This design was run with modified .lib files in place of the original ASAP7 PDK's. Gate delays, capacitances and power were changed (see the excerpt below), so these are not the results of the original ASAP7. The PDK's .lef, .gds and wire RC files are unchanged.

**src/rtl/tmds_encoder.sv**
```systemverilog
// DVI TMDS 8b/10b encoder for one channel: three register stages, running-disparity
// DC balancing in the last stage, optional output inversion for board P/N swap.
module tmds_encoder #(
    parameter logic INVERT = 1'b0
) (
    input  logic       clk,
    input  logic       rst,
    input  logic       de,
    input  logic [7:0] d,
    input  logic [1:0] c,
    output logic [9:0] dout,
    output logic [4:0] disparity
);

    localparam logic [9:0] CTRL_00  = 10'h354;
    localparam logic [9:0] CTRL_01  = 10'h0AB;
    localparam logic [9:0] CTRL_10  = 10'h154;
    localparam logic [9:0] CTRL_11  = 10'h2AB;
    localparam logic [9:0] INV_MASK = {10{INVERT}};

    function automatic logic [3:0] ones8(input logic [7:0] v);
        logic [3:0] n;
        n = 4'd0;
        for (int i = 0; i < 8; i++) begin
            n = n + {3'd0, v[i]};
        end
        return n;
    endfunction

    // Stage 1: capture inputs and count ones of the pixel byte.
    logic       s1_de;
    logic [1:0] s1_c;
    logic [7:0] s1_d;
    logic [3:0] s1_n1;

    always_ff @(posedge clk) begin
        if (rst) begin
            s1_de <= 1'b0;
            s1_c  <= 2'b00;
            s1_d  <= 8'h00;
            s1_n1 <= 4'd0;
        end else begin
            s1_de <= de;
            s1_c  <= c;
            s1_d  <= d;
            s1_n1 <= ones8(d);
        end
    end

    // Stage 2: transition-minimising q_m.
    logic       use_xnor;
    logic [8:0] qm;

    always_comb begin
        use_xnor = (s1_n1 > 4'd4) || ((s1_n1 == 4'd4) && !s1_d[0]);
        qm       = 9'd0;
        qm[0]    = s1_d[0];
        for (int i = 1; i < 8; i++) begin
            qm[i] = use_xnor ? ~(qm[i-1] ^ s1_d[i]) : (qm[i-1] ^ s1_d[i]);
        end
        qm[8] = ~use_xnor;
    end

    logic       s2_de;
    logic [1:0] s2_c;
    logic [8:0] s2_qm;
    logic [3:0] s2_n1q;

    always_ff @(posedge clk) begin
        if (rst) begin
            s2_de  <= 1'b0;
            s2_c   <= 2'b00;
            s2_qm  <= 9'd0;
            s2_n1q <= 4'd0;
        end else begin
            s2_de  <= s1_de;
            s2_c   <= s1_c;
            s2_qm  <= qm;
            s2_n1q <= ones8(qm[7:0]);
        end
    end

    // Stage 3: DC balancing. diff is N1q-N0q; everything runs in 6-bit signed.
    logic [4:0]        cnt;
    logic signed [5:0] cnt_w;
    logic signed [5:0] diff;
    logic signed [5:0] two_q8;
    logic signed [5:0] two_nq8;
    logic [4:0]        cnt_nxt;
    logic [9:0]        sym;

    always_comb begin
        cnt_w   = $signed({cnt[4], cnt});
        diff    = $signed({1'b0, s2_n1q, 1'b0}) - 6'sd8;
        two_q8  = $signed({4'd0, s2_qm[8], 1'b0});
        two_nq8 = $signed({4'd0, ~s2_qm[8], 1'b0});
        sym     = CTRL_00;
        cnt_nxt = 5'd0;
        if (!s2_de) begin
            case (s2_c)
                2'b00:   sym = CTRL_00;
                2'b01:   sym = CTRL_01;
                2'b10:   sym = CTRL_10;
                default: sym = CTRL_11;
            endcase
            cnt_nxt = 5'd0;
        end else if ((cnt_w == 6'sd0) || (diff == 6'sd0)) begin
            sym     = {~s2_qm[8], s2_qm[8], s2_qm[8] ? s2_qm[7:0] : ~s2_qm[7:0]};
            cnt_nxt = s2_qm[8] ? 5'(cnt_w + diff) : 5'(cnt_w - diff);
        end else if (((cnt_w > 6'sd0) && (diff > 6'sd0)) ||
                     ((cnt_w < 6'sd0) && (diff < 6'sd0))) begin
            sym     = {1'b1, s2_qm[8], ~s2_qm[7:0]};
            cnt_nxt = 5'(cnt_w + two_q8 - diff);
        end else begin
            sym     = {1'b0, s2_qm[8], s2_qm[7:0]};
            cnt_nxt = 5'(cnt_w - two_nq8 + diff);
        end
    end

    // Inversion is applied to the line symbol only; cnt always tracks the true symbol.
    always_ff @(posedge clk) begin
        if (rst) begin
            dout <= CTRL_00 ^ INV_MASK;
            cnt  <= 5'd0;
        end else begin
            dout <= sym ^ INV_MASK;
            cnt  <= cnt_nxt;
        end
    end

    assign disparity = cnt;

endmodule

```
**config.mk**
```make
export PLATFORM = asap7
export DESIGN_NAME = tmds_encoder
export DESIGN_NICKNAME = d
export VERILOG_FILES = /design/src/rtl/tmds_encoder.sv
export SDC_FILE = /design/constraint.sdc
export NUM_CORES = 1
export LEC_CHECK = 0
export ABC_CLOCK_PERIOD_IN_PS = 340
export BC_NLDM_LIB_FILES = /design/modified/asap7sc7p5t_AO_RVT_FF_nldm_211120.lib /design/modified/asap7sc7p5t_INVBUF_RVT_FF_nldm_220122.lib /design/modified/asap7sc7p5t_OA_RVT_FF_nldm_211120.lib /design/modified/asap7sc7p5t_SIMPLE_RVT_FF_nldm_211120.lib /design/modified/asap7sc7p5t_SEQ_RVT_FF_nldm_220123.lib
export BUFFER_PORTS_ARGS = -buffer_cell BUFx4_ASAP7_75t_R
export CAP_MARGIN = 20
export CORE_ASPECT_RATIO = 1.2
export CORE_UTILIZATION = 50
export CORNER = BC
export DETAILED_ROUTE_END_ITERATION = 12
export PLACE_DENSITY = 0.77
export SETUP_SLACK_MARGIN = 20.0
export SYNTH_ARGS = -nofsm -noshare
export SYNTH_HDL_FRONTEND = slang
export SYNTH_SLANG_ARGS = --single-unit
```
**constraint.sdc**
```tcl
# times in ps, capacitances in fF
create_clock -name clk -period 340 [get_ports clk]
set_input_delay 34 -clock clk [delete_from_list [all_inputs] [get_ports clk]]
set_output_delay 34 -clock clk [all_outputs]
set_load 3 [all_outputs]
```
**asap7_excerpts/config.mk**
```make
# Excerpt of asap7/config.mk
# A value set with ?= is a default, which the design's own settings replace.
export DONT_USE_CELLS          = *x1p*_ASAP7* *xp*_ASAP7*
export DONT_USE_CELLS          += SDF* ICG*
export IO_PLACER_H             ?= M4
export IO_PLACER_V             ?= M5
export MIN_ROUTING_LAYER       ?= M2
export MIN_CLK_ROUTING_LAYER   ?= M4
export MAX_ROUTING_LAYER       ?= M7
```
**asap7_excerpts/tech.lef**
```lef
# Excerpt of asap7/lef/asap7_tech_1x_201209.lef
LAYER M2
  TYPE ROUTING ;
  DIRECTION HORIZONTAL ;
  WIDTH 0.018 ;
  PITCH 0.045 0.036 ;
END M2
LAYER M3
  TYPE ROUTING ;
  DIRECTION VERTICAL ;
  PITCH 0.036 ;
  WIDTH 0.018 ;
END M3
LAYER M4
  TYPE ROUTING ;
  DIRECTION HORIZONTAL ;
  PITCH 0.048 ;
  WIDTH 0.024 ;
END M4
LAYER M5
  TYPE ROUTING ;
  DIRECTION VERTICAL ;
  PITCH 0.048 ;
  WIDTH 0.024 ;
END M5
LAYER M6
  TYPE ROUTING ;
  DIRECTION HORIZONTAL ;
  PITCH 0.064 ;
  WIDTH 0.032 ;
END M6
LAYER M7
  TYPE ROUTING ;
  DIRECTION VERTICAL ;
  PITCH 0.064 ;
  WIDTH 0.032 ;
  TYPE ROUTING ;
  DIRECTION VERTICAL ;
END M7
# Excerpt of asap7/lef/asap7sc7p5t_28_R_1x_220121a.lef
SITE asap7sc7p5t
  CLASS CORE ;
  SIZE 0.054 BY 0.270 ;
END asap7sc7p5t
```
**asap7_excerpts/setRC.tcl**
```tcl
# Excerpt of asap7/setRC.tcl
# Resistance in kohm and capacitance in fF, per um of wire. Final timing uses extracted values instead.
set_layer_rc -layer M2 -resistance 4.62311E-02 -capacitance 1.84542E-01
set_layer_rc -layer M3 -resistance 3.63251E-02 -capacitance 1.53955E-01
set_layer_rc -layer M4 -resistance 2.03083E-02 -capacitance 1.89434E-01
set_layer_rc -layer M5 -resistance 1.93005E-02 -capacitance 1.71593E-01
set_layer_rc -layer M6 -resistance 1.18619E-02 -capacitance 1.76146E-01
set_layer_rc -layer M7 -resistance 1.25311E-02 -capacitance 1.47030E-01
set_wire_rc -signal -resistance 3.23151E-02 -capacitance 1.73323E-01
set_wire_rc -clock -resistance 5.13971E-02 -capacitance 1.44549E-01
```
**asap7_excerpts/modified/cells.lib**
```liberty
/* modified .lib: these are not the original PDK's values */
/* An excerpt, not the whole library; the values are the modified ones that the flow read. It holds,
   for a selection of cell families, the type with the most total area after synthesis of the first
   run. It also covers part of the worst setup path after layout of the first run. Delay tables are
   given for some arcs of that path, cut to the rows and columns near its slews and loads. Of an
   arc's conditions, only those that set its delay on the path are kept. The other tables are
   samples, cut to their first index points. All files have the units and conditions of the first.
   Everything else is left out. */
/* /design/modified/asap7sc7p5t_AO_RVT_FF_nldm_211120.lib (modified) */
library (asap7sc7p5t_AO_RVT_FF_nldm_211120) {
  delay_model : table_lookup;
  capacitive_load_unit (1,ff);
  leakage_power_unit : "1pW";
  time_unit : "1ps";
  voltage_unit : "1V";
  nom_voltage : 0.77;
  lu_table_template (delay_template_7x7_x1) {
    variable_1 : input_net_transition;
    variable_2 : total_output_net_capacitance;
  }
  power_lut_template (power_template_7x7_x1) {
    variable_1 : input_transition_time;
    variable_2 : total_output_net_capacitance;
  }
  cell (AO21x1_ASAP7_75t_R) {
    area : 0.08748;
    leakage_power () {
      value : 71.3531;
    }
    pin (Y) {
      direction : output;
      function : "(A1 * A2) + (B)";
      max_capacitance : 46.08;
      internal_power () {
        related_pin : "B";
        when : "(!A1 * !A2)";
        rise_power (power_template_7x7_x1) {
          index_1 ("5, 10");
          index_2 ("0.72, 1.44, 2.88");
          values ( \
            "0.133282, 0.139553, 0.14499", \
            "0.126883, 0.132042, 0.13767" \
          );
        }
      }
    }
    pin (A1) {
      direction : input;
      capacitance : 0.713009;
    }
    pin (A2) {
      direction : input;
      capacitance : 0.729299;
    }
    pin (B) {
      direction : input;
      capacitance : 0.729632;
    }
  }
  cell (AO21x2_ASAP7_75t_R) {
    area : 0.10206;
    pin (Y) {
      direction : output;
      function : "(A1 * A2) + (B)";
      max_capacitance : 92.16;
      timing () {
        related_pin : "B";
        timing_sense : positive_unate;
        timing_type : combinational;
        when : "(!A1 * A2)";
        cell_rise (delay_template_7x7_x1) {
          index_1 ("10, 20");
          index_2 ("1.44, 2.88, 5.76");
          values ( \
            "10.8508, 12.6825, 15.9704", \
            "12.9409, 14.7949, 18.0933" \
          );
        }
      }
    }
    pin (A1) {
      direction : input;
      capacitance : 0.71258;
    }
    pin (A2) {
      direction : input;
      capacitance : 0.730892;
    }
    pin (B) {
      direction : input;
      capacitance : 0.731183;
    }
  }
}
/* /design/modified/asap7sc7p5t_INVBUF_RVT_FF_nldm_220122.lib (modified) */
library (asap7sc7p5t_INVBUF_RVT_FF_nldm_211120) {
  lu_table_template (delay_template_7x7_x1) {
    variable_1 : input_net_transition;
    variable_2 : total_output_net_capacitance;
  }
  cell (BUFx6f_ASAP7_75t_R) {
    area : 0.1458;
    leakage_power () {
      value : 305.288;
    }
    pin (Y) {
      direction : output;
      function : "A";
      max_capacitance : 184.32;
      timing () {
        related_pin : "A";
        timing_sense : positive_unate;
        timing_type : combinational;
        cell_rise (delay_template_7x7_x1) {
          index_1 ("5, 10");
          index_2 ("2.88, 5.76, 11.52");
          values ( \
            "13.1919, 15.1964, 18.6626", \
            "15.0511, 17.0455, 20.4816" \
          );
        }
      }
    }
    pin (A) {
      direction : input;
      capacitance : 1.31983;
    }
  }
  cell (INVx1_ASAP7_75t_R) {
    area : 0.04374;
    leakage_power () {
      value : 27.3976;
    }
    pin (Y) {
      direction : output;
      function : "!A";
      max_capacitance : 46.08;
      timing () {
        related_pin : "A";
        timing_sense : negative_unate;
        timing_type : combinational;
        cell_rise (delay_template_7x7_x1) {
          index_1 ("5, 10, 20");
          index_2 ("0.72, 1.44");
          values ( \
            "5.0451, 6.96343", \
            "6.48081, 8.59696", \
            "8.51261, 11.3235" \
          );
        }
      }
    }
    pin (A) {
      direction : input;
      capacitance : 0.656367;
    }
  }
}
/* /design/modified/asap7sc7p5t_OA_RVT_FF_nldm_211120.lib (modified) */
library (asap7sc7p5t_OA_RVT_FF_nldm_211120) {
  lu_table_template (delay_template_7x7_x1) {
    variable_1 : input_net_transition;
    variable_2 : total_output_net_capacitance;
  }
  cell (OA211x2_ASAP7_75t_R) {
    area : 0.11664;
    leakage_power () {
      value : 74.7116;
    }
    pin (Y) {
      direction : output;
      function : "(A1 * B * C) + (A2 * B * C)";
      max_capacitance : 92.16;
      timing () {
        related_pin : "A1";
        timing_sense : positive_unate;
        timing_type : combinational;
        cell_rise (delay_template_7x7_x1) {
          index_1 ("5, 10");
          index_2 ("1.44, 2.88, 5.76");
          values ( \
            "23.2308, 26.6922, 32.4091", \
            "24.9344, 28.281, 34.0254" \
          );
        }
      }
    }
    pin (A1) {
      direction : input;
      capacitance : 0.508696;
    }
    pin (A2) {
      direction : input;
      capacitance : 0.536194;
    }
    pin (B) {
      direction : input;
      capacitance : 0.410796;
    }
    pin (C) {
      direction : input;
      capacitance : 0.420425;
    }
  }
}
/* /design/modified/asap7sc7p5t_SIMPLE_RVT_FF_nldm_211120.lib (modified) */
library (asap7sc7p5t_SIMPLE_RVT_FF_nldm_250407) {
  lu_table_template (delay_template_7x7) {
    variable_1 : input_net_transition;
    variable_2 : total_output_net_capacitance;
  }
  power_lut_template (power_template_7x7) {
    variable_1 : input_transition_time;
    variable_2 : total_output_net_capacitance;
  }
  cell (AND2x2_ASAP7_75t_R) {
    area : 0.08748;
    cell_leakage_power : 126.118;
    leakage_power () {
      value : 126.118;
    }
    pin (Y) {
      direction : output;
      function : "(A * B)";
      max_capacitance : 92.16;
    }
    pin (A) {
      direction : input;
      capacitance : 0.542906;
    }
    pin (B) {
      direction : input;
      capacitance : 0.553931;
    }
  }
  cell (AND5x1_ASAP7_75t_R) {
    area : 0.11664;
    pin (Y) {
      direction : output;
      function : "(A * B * C * D * E)";
      max_capacitance : 368.64;
      timing () {
        related_pin : "E";
        timing_sense : positive_unate;
        timing_type : combinational;
        cell_rise (delay_template_7x7) {
          index_1 ("20, 40");
          index_2 ("5.76, 11.52, 23.04");
          values ( \
            "42.2147, 57.1709, 85.8272", \
            "43.6245, 58.6317, 87.2872" \
          );
        }
      }
    }
    pin (A) {
      direction : input;
      capacitance : 0.54315;
    }
    pin (B) {
      direction : input;
      capacitance : 0.500197;
    }
    pin (C) {
      direction : input;
      capacitance : 0.498841;
    }
    pin (D) {
      direction : input;
      capacitance : 0.498532;
    }
    pin (E) {
      direction : input;
      capacitance : 0.537989;
    }
  }
  cell (FAx1_ASAP7_75t_R) {
    area : 0.20412;
    cell_leakage_power : 138.159;
    leakage_power () {
      value : 138.159;
    }
    pin (CON) {
      direction : output;
      function : "(!A * !B) + (!A * !CI) + (!B * !CI)";
      max_capacitance : 46.08;
      timing () {
        related_pin : "A";
        timing_sense : negative_unate;
        timing_type : combinational;
        when : "(!B * CI)";
        cell_fall (delay_template_7x7) {
          index_1 ("5, 10, 20, 40, 80");
          index_2 ("1.44, 2.88, 5.76");
          values ( \
            "15.9799, 22.5839, 35.7108", \
            "17.2203, 23.8373, 36.9796", \
            "19.4928, 26.1158, 39.2794", \
            "23.0083, 30.2886, 43.7332", \
            "28.0054, 36.6066, 51.6619" \
          );
        }
      }
    }
    pin (SN) {
      direction : output;
      function : "(A * B * !CI) + (A * !B * CI) + (!A * B * CI) + (!A * !B * !CI)";
      max_capacitance : 46.08;
    }
    pin (A) {
      direction : input;
      capacitance : 2.04328;
    }
    pin (B) {
      direction : input;
      capacitance : 2.24198;
    }
    pin (CI) {
      direction : input;
      capacitance : 1.65129;
    }
  }
  cell (NAND2x1_ASAP7_75t_R) {
    area : 0.08748;
    cell_leakage_power : 59.8787;
    leakage_power () {
      value : 59.8787;
    }
    pin (Y) {
      direction : output;
      function : "(!A) + (!B)";
      max_capacitance : 46.08;
      timing () {
        related_pin : "A";
        timing_sense : negative_unate;
        timing_type : combinational;
        cell_rise (delay_template_7x7) {
          index_1 ("5, 10");
          index_2 ("0.72, 1.44");
          values ( \
            "7.67739, 9.65963", \
            "9.30004, 11.2941" \
          );
        }
      }
    }
    pin (A) {
      direction : input;
      capacitance : 1.24083;
    }
    pin (B) {
      direction : input;
      capacitance : 1.24263;
    }
  }
  cell (NOR2x1_ASAP7_75t_R) {
    area : 0.08748;
    cell_leakage_power : 36.6983;
    leakage_power () {
      value : 36.6983;
    }
    pin (Y) {
      direction : output;
      function : "(!A * !B)";
      max_capacitance : 46.08;
      timing () {
        related_pin : "B";
        timing_sense : negative_unate;
        timing_type : combinational;
        cell_rise (delay_template_7x7) {
          index_1 ("20, 40, 80");
          index_2 ("0.72, 1.44");
          values ( \
            "12.1279, 15.8303", \
            "15.2782, 20.0907", \
            "19.4072, 25.708" \
          );
        }
      }
    }
    pin (A) {
      direction : input;
      capacitance : 1.10033;
    }
    pin (B) {
      direction : input;
      capacitance : 1.11523;
    }
  }
  cell (OR2x2_ASAP7_75t_R) {
    area : 0.08748;
    pin (Y) {
      direction : output;
      function : "(A) + (B)";
      max_capacitance : 92.16;
      timing () {
        related_pin : "A";
        timing_sense : positive_unate;
        timing_type : combinational;
        cell_rise (delay_template_7x7) {
          index_1 ("40, 80, 160");
          index_2 ("1.44, 2.88");
          values ( \
            "19.3606, 21.3729", \
            "24.1397, 26.2591", \
            "30.3747, 32.6794" \
          );
        }
      }
    }
    pin (A) {
      direction : input;
      capacitance : 0.608566;
    }
    pin (B) {
      direction : input;
      capacitance : 0.606365;
    }
  }
  cell (OR3x1_ASAP7_75t_R) {
    area : 0.08748;
    cell_leakage_power : 63.3418;
    leakage_power () {
      value : 63.3418;
    }
    pin (Y) {
      direction : output;
      function : "(A) + (B) + (C)";
      max_capacitance : 46.08;
    }
    pin (A) {
      direction : input;
      capacitance : 0.692917;
    }
    pin (B) {
      direction : input;
      capacitance : 0.649978;
    }
    pin (C) {
      direction : input;
      capacitance : 0.685044;
    }
  }
  cell (TIELOx1_ASAP7_75t_R) {
    area : 0.04374;
    cell_leakage_power : 1.54061;
    leakage_power () {
      value : 1.54061;
    }
    pin (L) {
      direction : output;
      function : "0";
    }
  }
  cell (XNOR2x1_ASAP7_75t_R) {
    area : 0.17496;
    pin (Y) {
      direction : output;
      function : "(A * B) + (!A * !B)";
      max_capacitance : 46.08;
      timing () {
        related_pin : "A";
        timing_sense : positive_unate;
        timing_type : combinational;
        when : "B";
        cell_rise (delay_template_7x7) {
          index_1 ("20, 40, 80");
          index_2 ("1.44, 2.88, 5.76, 11.52");
          values ( \
            "17.5756, 19.7646, 23.5651, 30.5287", \
            "20.8859, 23.1224, 26.9819, 34.0486", \
            "25.4037, 27.6751, 31.5695, 38.6329" \
          );
        }
      }
    }
    pin (A) {
      direction : input;
      capacitance : 1.46266;
    }
    pin (B) {
      direction : input;
      capacitance : 1.47834;
    }
  }
  cell (XNOR2x2_ASAP7_75t_R) {
    area : 0.16038;
    cell_leakage_power : 194.5;
    leakage_power () {
      value : 194.5;
    }
    pin (Y) {
      direction : output;
      function : "(A * B) + (!A * !B)";
      max_capacitance : 92.16;
      internal_power () {
        related_pin : "B";
        rise_power (power_template_7x7) {
          index_1 ("5, 10, 20");
          index_2 ("1.44, 2.88");
          values ( \
            "1.43501, 1.45766", \
            "1.4213, 1.44259", \
            "1.41299, 1.43471" \
          );
        }
      }
    }
    pin (A) {
      direction : input;
      capacitance : 0.941549;
    }
    pin (B) {
      direction : input;
      capacitance : 0.882476;
    }
  }
}
/* /design/modified/asap7sc7p5t_SEQ_RVT_FF_nldm_220123.lib (modified) */
library (asap7sc7p5t_SEQ_RVT_FF_nldm_220123) {
  lu_table_template (delay_template_7x7) {
    variable_1 : input_net_transition;
    variable_2 : total_output_net_capacitance;
  }
  power_lut_template (passive_power_template_7x1) {
    variable_1 : input_transition_time;
  }
  cell (DFFHQNx1_ASAP7_75t_R) {
    area : 0.2916;
    leakage_power () {
      value : 140.149;
    }
    pin (QN) {
      direction : output;
      function : "IQN";
      max_capacitance : 46.08;
    }
    pin (CLK) {
      direction : input;
      capacitance : 0.52201;
      internal_power () {
        when : "(!D * !QN)";
        fall_power (passive_power_template_7x1) {
          index_1 ("5, 10, 20");
          values ( \
            "0.773734, 0.767489, 0.76193" \
          );
        }
      }
    }
    pin (D) {
      direction : input;
      capacitance : 0.62135;
    }
    ff (IQN,IQNN) {
      clocked_on : "CLK";
      next_state : "!D";
    }
  }
  cell (DFFHQNx2_ASAP7_75t_R) {
    area : 0.30618;
    pin (QN) {
      direction : output;
      function : "IQN";
      max_capacitance : 92.16;
      timing () {
        related_pin : "CLK";
        timing_sense : non_unate;
        timing_type : rising_edge;
        cell_rise (delay_template_7x7) {
          index_1 ("10, 20, 40, 80");
          index_2 ("1.44, 2.88, 5.76, 11.52");
          values ( \
            "32.7511, 35.833, 40.7646, 48.6962", \
            "34.8214, 37.9029, 42.8146, 50.7376", \
            "37.8258, 40.913, 45.8242, 53.7473", \
            "41.6998, 44.7815, 49.6956, 57.6178" \
          );
        }
      }
    }
    pin (CLK) {
      direction : input;
      capacitance : 0.521959;
    }
    pin (D) {
      direction : input;
      capacitance : 0.621553;
    }
    ff (IQN,IQNN) {
      clocked_on : "CLK";
      next_state : "!D";
    }
  }
}
```
Results with the modified .lib:
# Use of the excerpt's cells after synthesis of the first run
# synth_cells_by_type
cell	n	total_area_um2
DFFHQNx1	45	13.122
XNOR2x2	25	4.010
AO21x1	29	2.537
AND2x2	28	2.449
FAx1	9	1.837
INVx1	42	1.837
NAND2x1	13	1.137
NOR2x1	13	1.137
OR3x1	12	1.050
XNOR2x1	6	1.050
BUFx6f	6	0.875
OA211x2	7	0.816
OR2x2	7	0.612
AND5x1	2	0.233
AO21x2	1	0.102
TIELOx1	1	0.044
other types (26)	84	10.658
all cells	330	43.507

# Worst setup path after layout of the first run, arc by arc
# With extracted wires. A load is pins plus wire; the timer also models wire resistance, so a delay can differ from the table's value at that load.
# layout_launch
path_type	register to register
launch_clk_at_ps	47.6
# layout_arcs
cell	pins	edges	input_wire_delay_ps	in_slew_ps	output_load_fF	cell_delay_ps
DFFHQNx2	CLK->QN	rise->rise	0.0	33.9	4.46	42.5
XNOR2x1	A->Y	rise->rise	0.3	20.8	1.99	18.5
XNOR2x2	A->Y	rise->fall	0.1	17.7	2.51	26.2
XNOR2x1	B->Y	fall->rise	0.3	10.3	4.63	16.8
XNOR2x1	A->Y	rise->rise	0.3	30.8	2.64	21.1
XNOR2x1	A->Y	rise->rise	0.2	22.7	3.43	20.8
FAx1	A->CON	rise->fall	0.4	24.9	3.43	29.5
FAx1	CON->SN	fall->rise	0.0	47.0	2.47	30.8
OR2x2	A->Y	rise->rise	0.2	61.2	2.08	22.8
FAx1	A->CON	rise->fall	0.1	9.3	1.86	19.0
NOR2x1	B->Y	fall->rise	0.1	41.0	0.79	15.8
AND5x1	E->Y	rise->rise	0.1	20.0	0.89	29.6
AO21x2	B->Y	rise->rise	0.1	12.4	0.73	10.4
# layout_path_end
t_arrival_ps	353.6
t_required_ps	381.8
path_slack_ps	28.2

Results with the modified .lib:
==> summary.md, run 1 <==
| Metric | Value |
|---|---|
| Per-instance average area after synthesis | 0.1318 sq um |
| Final antenna-violating net count | 0 |
| Final-report hold violation count | 0 |
| Summed negative setup slack over all endpoints | 0 ps |
| Power per Cell Area | roughly 24,000 nW/um^2 |
| Synth Instances | 330 |
| Max-cap viol count | 0 |
| Number of warnings printed during yosys synthesis | 1 |
| M3 layer wire length in the routed design | 351 microns |
| Synth unique cells | 42 |
| Antenna Diode Count | 0 |
| Sinks on the clock net | 45 |
| Pwr Total | roughly 1.1 mW |
| Post-layout min period | 311.8 ps |
| Total GRT Usage | slightly above 6% |
| Number of CTS-inserted buffers | 5 |
| Layout-stage area growth over the synthesis result | 11.49% |
| Crit path max-delay family | XOR/XNOR gates |
| Data required time at the worst endpoint | ~380 ps |
| Starting density of the core | around half |
| Net Sw Frac | a little under 30% |
| Share of cells above drive strength 1 | between 40% and 50% |
| Finished Core Util | between 50% and 60% |
| Leading cell type in the layout, fill and taps excluded | DFFHQNx1_ASAP7_75t_R |
| Final Max Tran Viols | 0 |
| Placement Setup Slack | about 7.6 ps |
| Longest individual stage delay on the worst path | 60 ps |
| Sum of buffers and inverters on the critical path | 0 |
| CTS tree | done |
| M2 layer wirelength in the final routing | 191 microns |
| GRT overflow | 0 |
| R2R setup slack | roughly 28 ps |
| Largest net degree at the start of global routing | 24 |
| Relative contribution of combinational cells to total power | a little over half |
| Starting DRC count in detailed routing | 54 |
| Static leakage | 34.25 nW |
| Netlist Area Pre-Place | between 40 and 50 sq um |
| Slowest cell on the critical path | FAx1_ASAP7_75t_R |
| Count of unresolved DRC violations after routing | 0 |
| Number of register bits inferred by synthesis | 45 |
| Number of global-route vias before repair | ~2,500 |
| Cells along the critical path | XNOR2x1 > XNOR2x2 > XNOR2x1 > XNOR2x1 > XNOR2x1 > FAx1 > OR2x2 > FAx1 > NOR2x1 > AND5x1 > AO21x2 |
| Max frequency | roughly 3200 MHz |
| Async set-reset flop share out of synthesis | 0% |
| Vias after detailed routing | 2,558 |
| Die width | approximately 11 microns |
| Design internal power | approximately 810 uW |
| Part of the cycle the worst path needs | between 90 and 100% |
| Vertical die dimension | about 12 microns |
| Setup repair after global routing missed its margin | no |
| Post-DP HPWL | 492.3 microns |
| Sequential group share of total power | around a quarter |
| Clk root buf | BUFx2_ASAP7_75t_R |
| Path class of the lowest-slack min-delay path | input pin to flip-flop |
| Launch instance of the worst min-delay path | de |
| Floorplan Core Area | between 80 and 90 sq um |
| Die area | roughly 130 sq um |
| Data arrival time of the critical path | between 300 and 400 ps |
| Critical path peak fanout | 4 |
| Final weighted congestion of routability-driven global placement | ~0.58 |
| I/O Buffers | 26 |
| Worst slew margin | 68.07% |
| Row count | 37 |
| Most numerous cell on the critical path | XNOR2x1_ASAP7_75t_R |
| M4 routed wirelength | around 40 microns |
| Result of the run | finished, final reports clean |
| Startpoint types | flip-flop |
| First drt pass iteration count | 3 |
| Average detailed-routed wire length per instance | around 1.4 microns |
| Worst path setup slack after routing | 28.20 ps |
| Actual slew at the worst max-slew pin | 102.2 ps |
| Wire length of the first global-routing pass | approximately 1.0 mm |
| H-tree depth | 2 |
| Critical Path End Type | flip-flop |
| Ports | 28 |
| First element of the critical path | s1_d[0] |
| Clk network pwr share | a little over a fifth |
| Net switching power | around 330 uW |
| Clock tree skew after final layout | roughly 3.9 ps |
| Highest-count cells in the layout ignoring fill and taps | DFFHQNx1_ASAP7_75t_R, INVx1_ASAP7_75t_R, AO21x1_ASAP7_75t_R |
| Skew-Pair Late Insertion Delay | roughly 48 ps |
| Setup violators final | 0 |
| Type of the worst setup path | flip-flop to flip-flop |
| Hold bufs inserted after CTS | 0 |
| Post-Route WL | ~600 microns |
| Maximum vdd drop | around 5900 uV |
| Nets in the synthesized netlist | around 350 |
| Share of synthesized area occupied by flip-flops and latches | 30.16% |
| Clock transition time at the flip-flop clock pins of the worst setup and hold paths | ~36 ps |
| Flip-flop cell with the highest count after synthesis | DFFHQNx1_ASAP7_75t_R |
| Number of nets at the end of the flow | around 380 |
| Startpoint of the lowest-slack register-to-register path | s1_d[0] |
| Deepest clock path buffer count | 2 |
| Detailed-route vias per instance | 5.977 |
## metrics by stage
step | hold slack (ps) | cell area [sq um] | std cells
after floorplan | 30.33 | 43.51 | 330
after global placement | 30.42 | 47.04 | 418
after detailed placement | 30.69 | 47.04 | 418
after CTS | 4.062 | 48.30 | 426
after global routing | 1.475 | 48.51 | 428
final | 4.596 | 48.51 | 428
## layout make-up
cell class	instances	area, sq um
Clock buffer	8	1.268
Fill cell	394	36.19
Sequential cell	45	13.15
Multi-Input combinational cell	222	26.58
Inverter	44	1.954
Tap cell	74	2.158
Timing Repair Buffer	34	3.353
Tie cell	1	0.04374
## registers in the layout (all words and copies together), names as in the netlist
signal / count
dout: 10
s2_qm: 9
s1_de: 1
disparity: 4
s2_n1q: 4
s1_n1: 4
s2_c: 2
s1_c: 2
s2_de: 1
s1_d: 8
## per-layer routing
metal	vias up	share of wire, %	global-route usage (%)
M1	1096	-	-
M3	91	58	14.38
M7	-	0	0
M5	0	3.0	1.722
M2	1353	32	11.02
M4	18	6.7	1.861
M6	0	0	0
## Yosys cell counts, types with 8 or more instances
master / instances / area [sq um]
DFFHQNx1_ASAP7_75t_R: 45 / 13.12
INVx1_ASAP7_75t_R: 42 / 1.837
AO21x1_ASAP7_75t_R: 29 / 2.537
AND2x2_ASAP7_75t_R: 28 / 2.449
XNOR2x2_ASAP7_75t_R: 25 / 4.010
NAND2x1_ASAP7_75t_R: 13 / 1.137
NOR2x1_ASAP7_75t_R: 13 / 1.137
OR3x1_ASAP7_75t_R: 12 / 1.050
AOI21x1_ASAP7_75t_R: 9 / 1.050
FAx1_ASAP7_75t_R: 9 / 1.837
AND3x1_ASAP7_75t_R: 8 / 0.6998
BUFx2_ASAP7_75t_R: 8 / 0.5832
## repair_timing
| action | 4_1_cts | 5_1_grt |
|---|---|---|
| gates resized for setup | 0 | 2 |
| endpoints found under the setup margin | 1 | 1 |
| hold endpoints to repair | 0 | 0 |
| setup buffers | 0 | 2 |
| pin swaps | 1 | 2 |
## logic make-up (layout without fill, tap and decap cells)
kind of cell	after synthesis	count (layout)	synth area share [%]
buffers and inverters	62	86	8.646
XOR/XNOR	38	38	14.21
AO/OA/AOI/OAI	71	71	19.74
AND/OR/NAND/NOR	102	102	22.32
adder cells (fa/ha/maj)	11	11	4.826
flip-flops	45	45	30.16
other	1	1	0.1005
## power by group through the flow
| stage | Sequential, mW | Combinational (mW) | Clock, mW |
|---|---|---|---|
| global placement | 0.292 | 0.592 | 0 |
| CTS | 0.284 | 0.600 | 0.241 |
| finish | 0.284 | 0.617 | 0.240 |
| detailed placement | 0.292 | 0.598 | 0 |
| global route | 0.286 | 0.636 | 0.248 |
| floorplan | 0.277 | 0.577 | 0 |
## final timing paths
path	to	cells past startpoint
setup / recovery	s2_n1q[2]	11
setup reg to reg	s2_n1q[2]	11
hold reg to reg	s2_c[0]	1
hold / removal	s1_de	2
(Power assumes the default switching activity.)
==> inputs of run 2 (changes only) <==
- ABC_AREA: default -> 1
- PLACE_DENSITY: 0.77 -> 0.78
Results with the modified .lib:
==> run 2 against run 1 <==
  * Clock power is 2% higher
  * First-iteration DRC count fell by 63%
  * Area after synthesis decreased by 13%
  * Cell count decreased by 9.6%
  * Worst hold slack got worse by 0.32 ps
  * Utilization rose by 3.3 points
  * Clock skew grew 0.70 ps
  * Synthesized cell count down 14%
  * Combinational power down 14%
  * Flip-flop and latch count unchanged
  * Sequential share of layout area grew 2.8 points
  * Register-to-register slack improved by 4 ps
==> summary.md, run 2 <==
| Metric | Value |
|---|---|
| Highest-count cells in the layout ignoring fill and taps | DFFHQNx1_ASAP7_75t_R, INVx1_ASAP7_75t_R, BUFx4_ASAP7_75t_R |
| Number of global-route vias before repair | 2,126 (-15%) |
| Static leakage | 30.58 nW (-11%) |
| Critical path peak fanout | 3 (-1) |
| Sum of buffers and inverters on the critical path | 1 (+1) |
| Cells along the critical path | INVx1 > XOR2x1 > XOR2x1 > XOR2x1 > XOR2x1 > XOR2x2 > FAx1 > AO21x2 > FAx1 > OAI21x1 > AOI21x1 |
| Clock tree skew after final layout | 4.621 ps (+0.7017 ps) |
| Most numerous cell in the Yosys netlist | DFFHQNx1_ASAP7_75t_R |
| I/O Buffers | 26 (unchanged) |
| Clk root buf | BUFx2_ASAP7_75t_R |
| Largest area contributor in the netlist | DFFHQNx1_ASAP7_75t_R |
| Top routing layer in use | M5 |
| Starting density of the core | 52.03% (+0.67 points) |
| Sinks on the clock net | 45 (unchanged) |
| R2R setup slack | 32 ps (+4 ps) |
| Die width | 9.922 microns (-5.6%) |
| M2 layer wirelength in the final routing | 162 microns (-15%) |
| Startpoint types | flip-flop |
| Worst hold slack | 4.278 ps (-0.3188 ps) |
| Deepest clock path buffer count | 2 (unchanged) |
| Path class of the lowest-slack min-delay path | input pin to flip-flop |
| Number of nets at the end of the flow | 340 (-9.3%) |
| Flip-flop cell with the highest count after synthesis | DFFHQNx1_ASAP7_75t_R |
| Clk network pwr share | 23.4% (+2.4 points) |
| H-tree depth | 2 (unchanged) |
| GRT overflow | 0 (unchanged) |
| Starting DRC count in detailed routing | 20 (-63%) |
| Most common library cells after synthesis | DFFHQNx1_ASAP7_75t_R, INVx1_ASAP7_75t_R, AND2x2_ASAP7_75t_R, NOR2x1_ASAP7_75t_R, XOR2x2_ASAP7_75t_R |
| Design internal power | 744.2 uW (-7.9%) |
| Registers with the most flip-flops | dout: 10 flops, s2_qm: 9 flops, s1_d: 8 flops |
| Net Sw Frac | 28.74% (-0.42 points) |
| Logic depth of the worst setup path including buffers | 11 (unchanged) |
| Slowest cell on the critical path | FAx1_ASAP7_75t_R |
| Leading cell type in the layout, fill and taps excluded | DFFHQNx1_ASAP7_75t_R |
| Share of synthesized area occupied by flip-flops and latches | 34.84% (+4.7 points) |
| Basic-gate share of the synthesized area counting and, or, nand and nor cells | 19.51% (-2.8 points) |
| Clock transition time at the flip-flop clock pins of the worst setup and hold paths | 36 ps (about the same) |
| Nets in the synthesized netlist | 305 (-13%) |
| Die area | 114.2 sq um (-11%) |
| Share of cells above drive strength 1 | 37.62% (-3.9 points) |
| Per-instance average area after synthesis | 0.1331 sq um (+0.94%) |
| Max-cap viol count | 0 (unchanged) |
| Setup repair after global routing missed its margin | no |
| First drt pass iteration count | 3 (unchanged) |
| Startpoint of the lowest-slack register-to-register path | s1_d[2] |
| Result of the run | finished, final reports clean |
| Proportion of netlist area held by the largest area contributor | 34.84% (+4.7 points) |
| Xor and xnor fraction of the mapped netlist area | 15.21% (+1.0 points) |
| Final antenna-violating net count | 0 (unchanged) |
| Crit path max-delay family | XOR/XNOR gates |
| Data arrival time of the critical path | 347 ps (-7 ps) |
| Most numerous cell on the critical path | XOR2x1_ASAP7_75t_R |
| Summed negative setup slack over all endpoints | 0 ps (unchanged) |
| Data required time at the worst endpoint | 379 ps (-3 ps) |
| Count of unresolved DRC violations after routing | 0 (unchanged) |
| Post-layout min period | 307.6 ps (-4.169 ps) |
| Largest net degree at the start of global routing | 22 (-8.3%) |
| Critical Path End Type | flip-flop |
| Total GRT Usage | 5.580% (-0.47 points) |
| Max frequency | 3251 MHz (+1.4%) |
| Async set-reset flop share out of synthesis | 0% (unchanged) |
| Row count | 34 (-8.1%) |
| Type of the worst setup path | flip-flop to flip-flop |
| Termination of the worst setup path | s2_n1q[2] |
| Net switching power | 300.1 uW (-9.7%) |
| Vertical die dimension | 11.51 microns (-5.8%) |
| Netlist Area Pre-Place | 37.66 sq um (-13%) |
| Detailed-route vias per instance | 5.486 (-8.2%) |
| M3 layer wire length in the routed design | 280 microns (-20%) |
| Final-report hold violation count | 0 (unchanged) |
| Main combinational cell family by area after synthesis | simple AND/OR/NAND/NOR gates |
| M4 routed wirelength | 35 microns (-13%) |
| Compound-cell area share of the yosys netlist | 16.11% (-3.6 points) |
| Wire length of the first global-routing pass | 835 microns (-20%) |
| Worst slew margin | 69.16% (+1.1 points) |
| Logic depth of the worst register-to-register path | 11 (unchanged) |
| Final Max Tran Viols | 0 (unchanged) |
| Vias after detailed routing | 2,123 (-17%) |
| Setup violators final | 0 (unchanged) |
| Synth Instances | 283 (-14%) |
| Skew-Pair Late Insertion Delay | 49 ps (about the same) |
| Synth unique cells | 33 (-21%) |
| Average detailed-routed wire length per instance | 1.271 microns (-9.5%) |
| Longest individual stage delay on the worst path | 55 ps (-6 ps) |
| Number of warnings printed during yosys synthesis | 1 (unchanged) |
| Sequential group share of total power | 26.1% (+1.2 points) |
| Ports | 28 (unchanged) |
| Antenna Diode Count | 0 (unchanged) |
| Hold bufs inserted after CTS | 0 (unchanged) |
| Final weighted congestion of routability-driven global placement | 0.5678 (-1.6%) |
| Reg-to-Reg End | s2_n1q[2] |
| Actual slew at the worst max-slew pin | 98.70 ps (-3.471 ps) |
| Number of CTS-inserted buffers | 5 (unchanged) |
| Register with the most flip-flops | dout |
| Number of register bits inferred by synthesis | 45 (unchanged) |
| Top area cells in the synthesized netlist | DFFHQNx1_ASAP7_75t_R, XOR2x2_ASAP7_75t_R, AND2x2_ASAP7_75t_R, NOR2x1_ASAP7_75t_R, INVx1_ASAP7_75t_R |
| Post-DP HPWL | 412.4 microns (-16%) |
| Post-Route WL | 492 microns (-18%) |
| Part of the cycle the worst path needs | 90.48% (-1.2 points) |
| First element of the critical path | s1_d[2] |
| Adder and majority cell fraction of the synthesized area | 6.272% (+1.4 points) |
| CTS tree | done |
| Floorplan Core Area | 72.38 sq um (-15%) |
| Layout-stage area growth over the synthesis result | 16.38% |
| Largest register FFs | 10 (unchanged) |
| Relative contribution of combinational cells to total power | 50.5% (-3.6 points) |
| Maximum vdd drop | 9039 uV (+53%) |
| Power per Cell Area | 23,830 nW/um^2 (+1.4%) |
-- run 2: per-layer routing --
layer | track usage, % | vias up
M1 | - | 913
M2 | 9.254 | 1124
M3 | 13.45 | 71
M4 | 2.421 | 15
M5 | 1.667 | 0
M6 | 0 | 0
M7 | 0 | -
-- run 2: layout make-up --
| class | instances | area, sq um |
|---|---|---|
| multi-input combinational | 179 | 21.52 |
| clock buffer | 8 | 1.312 |
| fill | 378 | 28.55 |
| tie | 1 | 0.04374 |
| inverter | 51 | 2.406 |
| timing repair buffer | 35 | 3.441 |
| tap | 68 | 1.983 |
| sequential | 45 | 13.12 |
-- run 2: kinds of logic (layout without fill, tap and decap cells) --
logic type | count (synthesis) | after routing
AOI/OAI and AO/OA | 52 | 52
xor gates and xnor gates | 35 | 35
adders and majority gates | 13 | 13
buffers and inverters | 58 | 94
DFF | 45 | 45
other | 1 | 1
and+or+nand+nor | 79 | 79
-- run 2: power by group through the flow --
stage	logic, mW	clock network, mW	registers (mW)
5_1_grt	0.547	0.251	0.275
2_1_floorplan	0.475	0	0.276
3_5_place_dp	0.508	0	0.281
4_1_cts	0.509	0.246	0.273
3_3_place_gp	0.503	0	0.281
6_report	0.528	0.244	0.273
-- run 2: through the flow --
step | instances | power, mW | area (sq um) | utilization [%] | setup slack, ps
floorplan | 283 | 0.7508 | 37.66 | - | 29.54
global placement | 372 | 0.7832 | 41.89 | 57.88 | 11.21
detailed placement | 372 | 0.7886 | 41.89 | 57.88 | -2.426
CTS | 381 | 1.028 | 43.29 | 59.81 | 24.87
global route | 387 | 1.073 | 43.83 | 60.56 | 21.66
finish | 387 | 1.044 | 43.83 | 60.56 | 32.37
-- run 2: timing repair --
item | in CTS | in global routing
resized for setup | 0 | 1
setup endpoints to repair | 2 | 2
setup buffers | 1 | 6
pin swaps | 3 | 4
-- run 2: how the worst min path moves through the flow --
stage	startpoint	end	slack (ps)	depth (start not counted)
CTS	c[1]	s1_c[1]	3	2
floorplan	s1_c[0]	s2_c[0]	30	1
finish	d[1]	s1_d[1]	4	2
global route	d[1]	s1_d[1]	0.7	2
global placement	s1_c[1]	s2_c[1]	31	1
detailed placement	s1_c[1]	s2_c[1]	31	1
==> inputs of run 3 (changes only) <==
- CORE_MARGIN: default -> 3
- CTS_BUF_LIST: default -> BUFx2_ASAP7_75t_R BUFx4_ASAP7_75t_R BUFx8_ASAP7_75t_R
Results with the modified .lib:
==> run 3 against run 2 <==
  * Total power is 11% lower
  * Die area grew 89%
  * Cell area down 0.80%
  * Register-to-register slack got worse by 3 ps
  * Clock power down 47%
  * Combinational power is essentially flat
  * Non-clock buffer count is 3 higher
  * First-iteration DRC count rose by 65%
  * Cell count rose by 0.78%
  * Worst hold slack better by 0.39 ps
==> summary.md, run 3 (synthesis gave the netlist of run 2 again) <==
| Metric | Value |
|---|---|
| Sinks on the clock net | 45 (unchanged) |
| Startpoint types | flip-flop |
| Number of global-route vias before repair | 2,113 (-0.61%) |
| Antenna Diode Count | 0 (unchanged) |
| Hold bufs inserted after CTS | 0 (unchanged) |
| Reg-to-Reg End | s2_n1q[2] |
| Row count | 34 (unchanged) |
| R2R setup slack | 29 ps (-3 ps) |
| Instance count along the most critical hold path | 2 (unchanged) |
| Final-report hold violation count | 0 (unchanged) |
| Maximum vdd drop | 5236 uV (-42%) |
| Total GRT Usage | 3.199% (-2.4 points) |
| Post-DP HPWL | 466.1 microns (+13%) |
| Number of instances in the placed design | 372 (unchanged) |
| Logic depth of the worst register-to-register path | 11 (unchanged) |
| Skew-Pair Late Insertion Delay | 49 ps (about the same) |
| Max frequency | 3220 MHz (-0.96%) |
| I/O Buffers | 26 (unchanged) |
| Post-layout min period | 310.6 ps (+2.973 ps) |
| Registers with the most flip-flops | dout: 10 flops, s2_qm: 9 flops, s1_d: 8 flops |
| Average detailed-routed wire length per instance | 1.395 microns (+9.7%) |
| Type of the worst setup path | flip-flop to flip-flop |
| Highest-count cells in the layout ignoring fill and taps | DFFHQNx1_ASAP7_75t_R, INVx1_ASAP7_75t_R, BUFx4_ASAP7_75t_R |
| Deepest clock path buffer count | 2 (unchanged) |
| Ports | 28 (unchanged) |
| Starting DRC count in detailed routing | 33 (+65%) |
| Leading cell type in the layout, fill and taps excluded | DFFHQNx1_ASAP7_75t_R |
| Number of fillers in the final layout | 358 (-5.3%) |
| Final weighted congestion of routability-driven global placement | 0.5603 (-1.3%) |
| Detailed-route vias per instance | 5.456 (-0.54%) |
| Clock tree skew after final layout | 4.874 ps (+0.2530 ps) |
| Wire length of the first global-routing pass | 917 microns (+9.8%) |
| Count of unresolved DRC violations after routing | 0 (unchanged) |
| Layout-stage area growth over the synthesis result | 15.45% |
| First drt pass iteration count | 4 (+1) |
| Result of the run | finished, final reports clean |
| Max-cap viol count | 0 (unchanged) |
| Clk root buf | BUFx2_ASAP7_75t_R |
| Die area | 215.9 sq um (+89%) |
| Startpoint of the lowest-slack register-to-register path | s1_d[0] |
| Post-Route WL | 544 microns (+11%) |
| Worst path setup slack after routing | 29.39 ps (-2.973 ps) |
| Number of non-filler instances in the completed layout | 390 (+0.78%) |
| Data required time at the worst endpoint | 378 ps (about the same) |
| Destination of the worst hold path | s1_c[1] |
| Actual slew at the worst max-slew pin | 95.69 ps (-3.017 ps) |
| Critical Path End Type | flip-flop |
| Share of cells above drive strength 1 | 38.20% (+0.58 points) |
| Static leakage | 30.00 nW (-1.9%) |
| Data arrival time of the critical path | 349 ps (+2 ps) |
| Vias after detailed routing | 2,128 (+0.24%) |
| Die width | 13.92 microns (+40%) |
| Vertical die dimension | 15.51 microns (+35%) |
| Final Max Tran Viols | 0 (unchanged) |
| Largest net degree at the start of global routing | 22 (unchanged) |
| Starting density of the core | 52.03% (unchanged) |
| Worst slew margin | 70.10% (+0.94 points) |
| GRT overflow | 0 (unchanged) |
| Placement Setup Slack | -3.698 ps (-1.272 ps) |
| Path class of the lowest-slack min-delay path | input pin to flip-flop |
| Setup repair after global routing missed its margin | no |
| Final antenna-violating net count | 0 (unchanged) |
| Floorplan Core Area | 72.38 sq um (unchanged) |
| Largest register FFs | 10 (unchanged) |
| Register with the most flip-flops | dout |
| Critical path peak fanout | 4 (+1) |
| Launch instance of the worst min-delay path | c[1] |
| Power per Cell Area | 21,360 nW/um^2 (-10%) |
| Number of nets at the end of the flow | 343 (+0.88%) |
| Setup violators final | 0 (unchanged) |
| CTS tree | done |
| Part of the cycle the worst path needs | 91.35% (+0.87 points) |
| Number of CTS-inserted buffers | 5 (unchanged) |
| Clock transition time at the flip-flop clock pins of the worst setup and hold paths | 36 ps (about the same) |
| H-tree depth | 2 (unchanged) |
## run 3: power breakdown
part / total [mW] / leakage, nW / internal, mW / switching (mW)
logic: 0.527 / 22.9 / 0.314 / 0.212
clock network: 0.130 / 0.528 / 0.0646 / 0.0650
registers: 0.273 / 6.60 / 0.250 / 0.0221
## run 3: cell type report
type / instances / area (sq um) / share of cell area (%)
timing repair buffer: 38 / 3.703 / 8.518
tap: 68 / 1.983 / 4.561
inverter: 51 / 2.406 / 5.533
multi-input combinational: 179 / 21.52 / 49.50
clock inverter: 2 / 0.1604 / 0.3689
tie: 1 / 0.04374 / 0.1006
sequential: 45 / 13.12 / 30.18
clock buffer: 6 / 0.5395 / 1.241
## run 3: worst max-delay path by stage
stage / start / endpoint / slack [ps] / cells past startpoint
global route: s1_d[0] / s2_n1q[2] / 17 / 11
finish: s1_d[0] / s2_n1q[2] / 29 / 11
CTS: s1_d[0] / s2_n1q[2] / 21 / 11
detailed placement: d[1] / s1_n1[2] / -4 / 12
global placement: d[1] / s1_n1[2] / 11 / 12
floorplan: s1_d[0] / s2_n1q[1] / 30 / 10
## run 3: what timing repair did
action,CTS,global route
pin swaps,2,3
setup endpoints to repair,2,2
setup buffers,0,10
resized for setup,0,1
## run 3: through the flow
step           total power [mW]  cell area, sq um  hold WS (ps)  TNS [ps]  util [%]
2_1_floorplan            0.7508             37.66         30.33         0         -
3_3_place_gp             0.7838             41.89         30.50         0     57.88
3_5_place_dp             0.7897             41.89         30.74    -3.698     57.88
4_1_cts                  0.9140             42.59         3.471         0     58.84
5_1_grt                  0.9591             43.48        0.9250         0     60.07
6_report                 0.9288             43.48         4.669         0     60.07
## run 3: metal layers
metal / GRT usage (%) / up-vias / routed length [microns]
M1: - / 922 / -
M2: 5.804 / 1114 / 178
M3: 7.050 / 72 / 291
M4: 1.767 / 20 / 57
M5: 0.7865 / 0 / 16
M6: 0 / 0 / 0
M7: 0 / - / 0
## run 3: critical path, stage by stage, from the launching register on
cell	delay, ps
DFFHQNx1_ASAP7_75t_R	38
XOR2x1_ASAP7_75t_R	22
XOR2x1_ASAP7_75t_R	22
XOR2x1_ASAP7_75t_R	22
XOR2x1_ASAP7_75t_R	20
XOR2x1_ASAP7_75t_R	21
XOR2x2_ASAP7_75t_R	25
FAx1_ASAP7_75t_R	54
AO21x2_ASAP7_75t_R	23
FAx1_ASAP7_75t_R	25
OAI21x1_ASAP7_75t_R	19
AOI21x1_ASAP7_75t_R	8
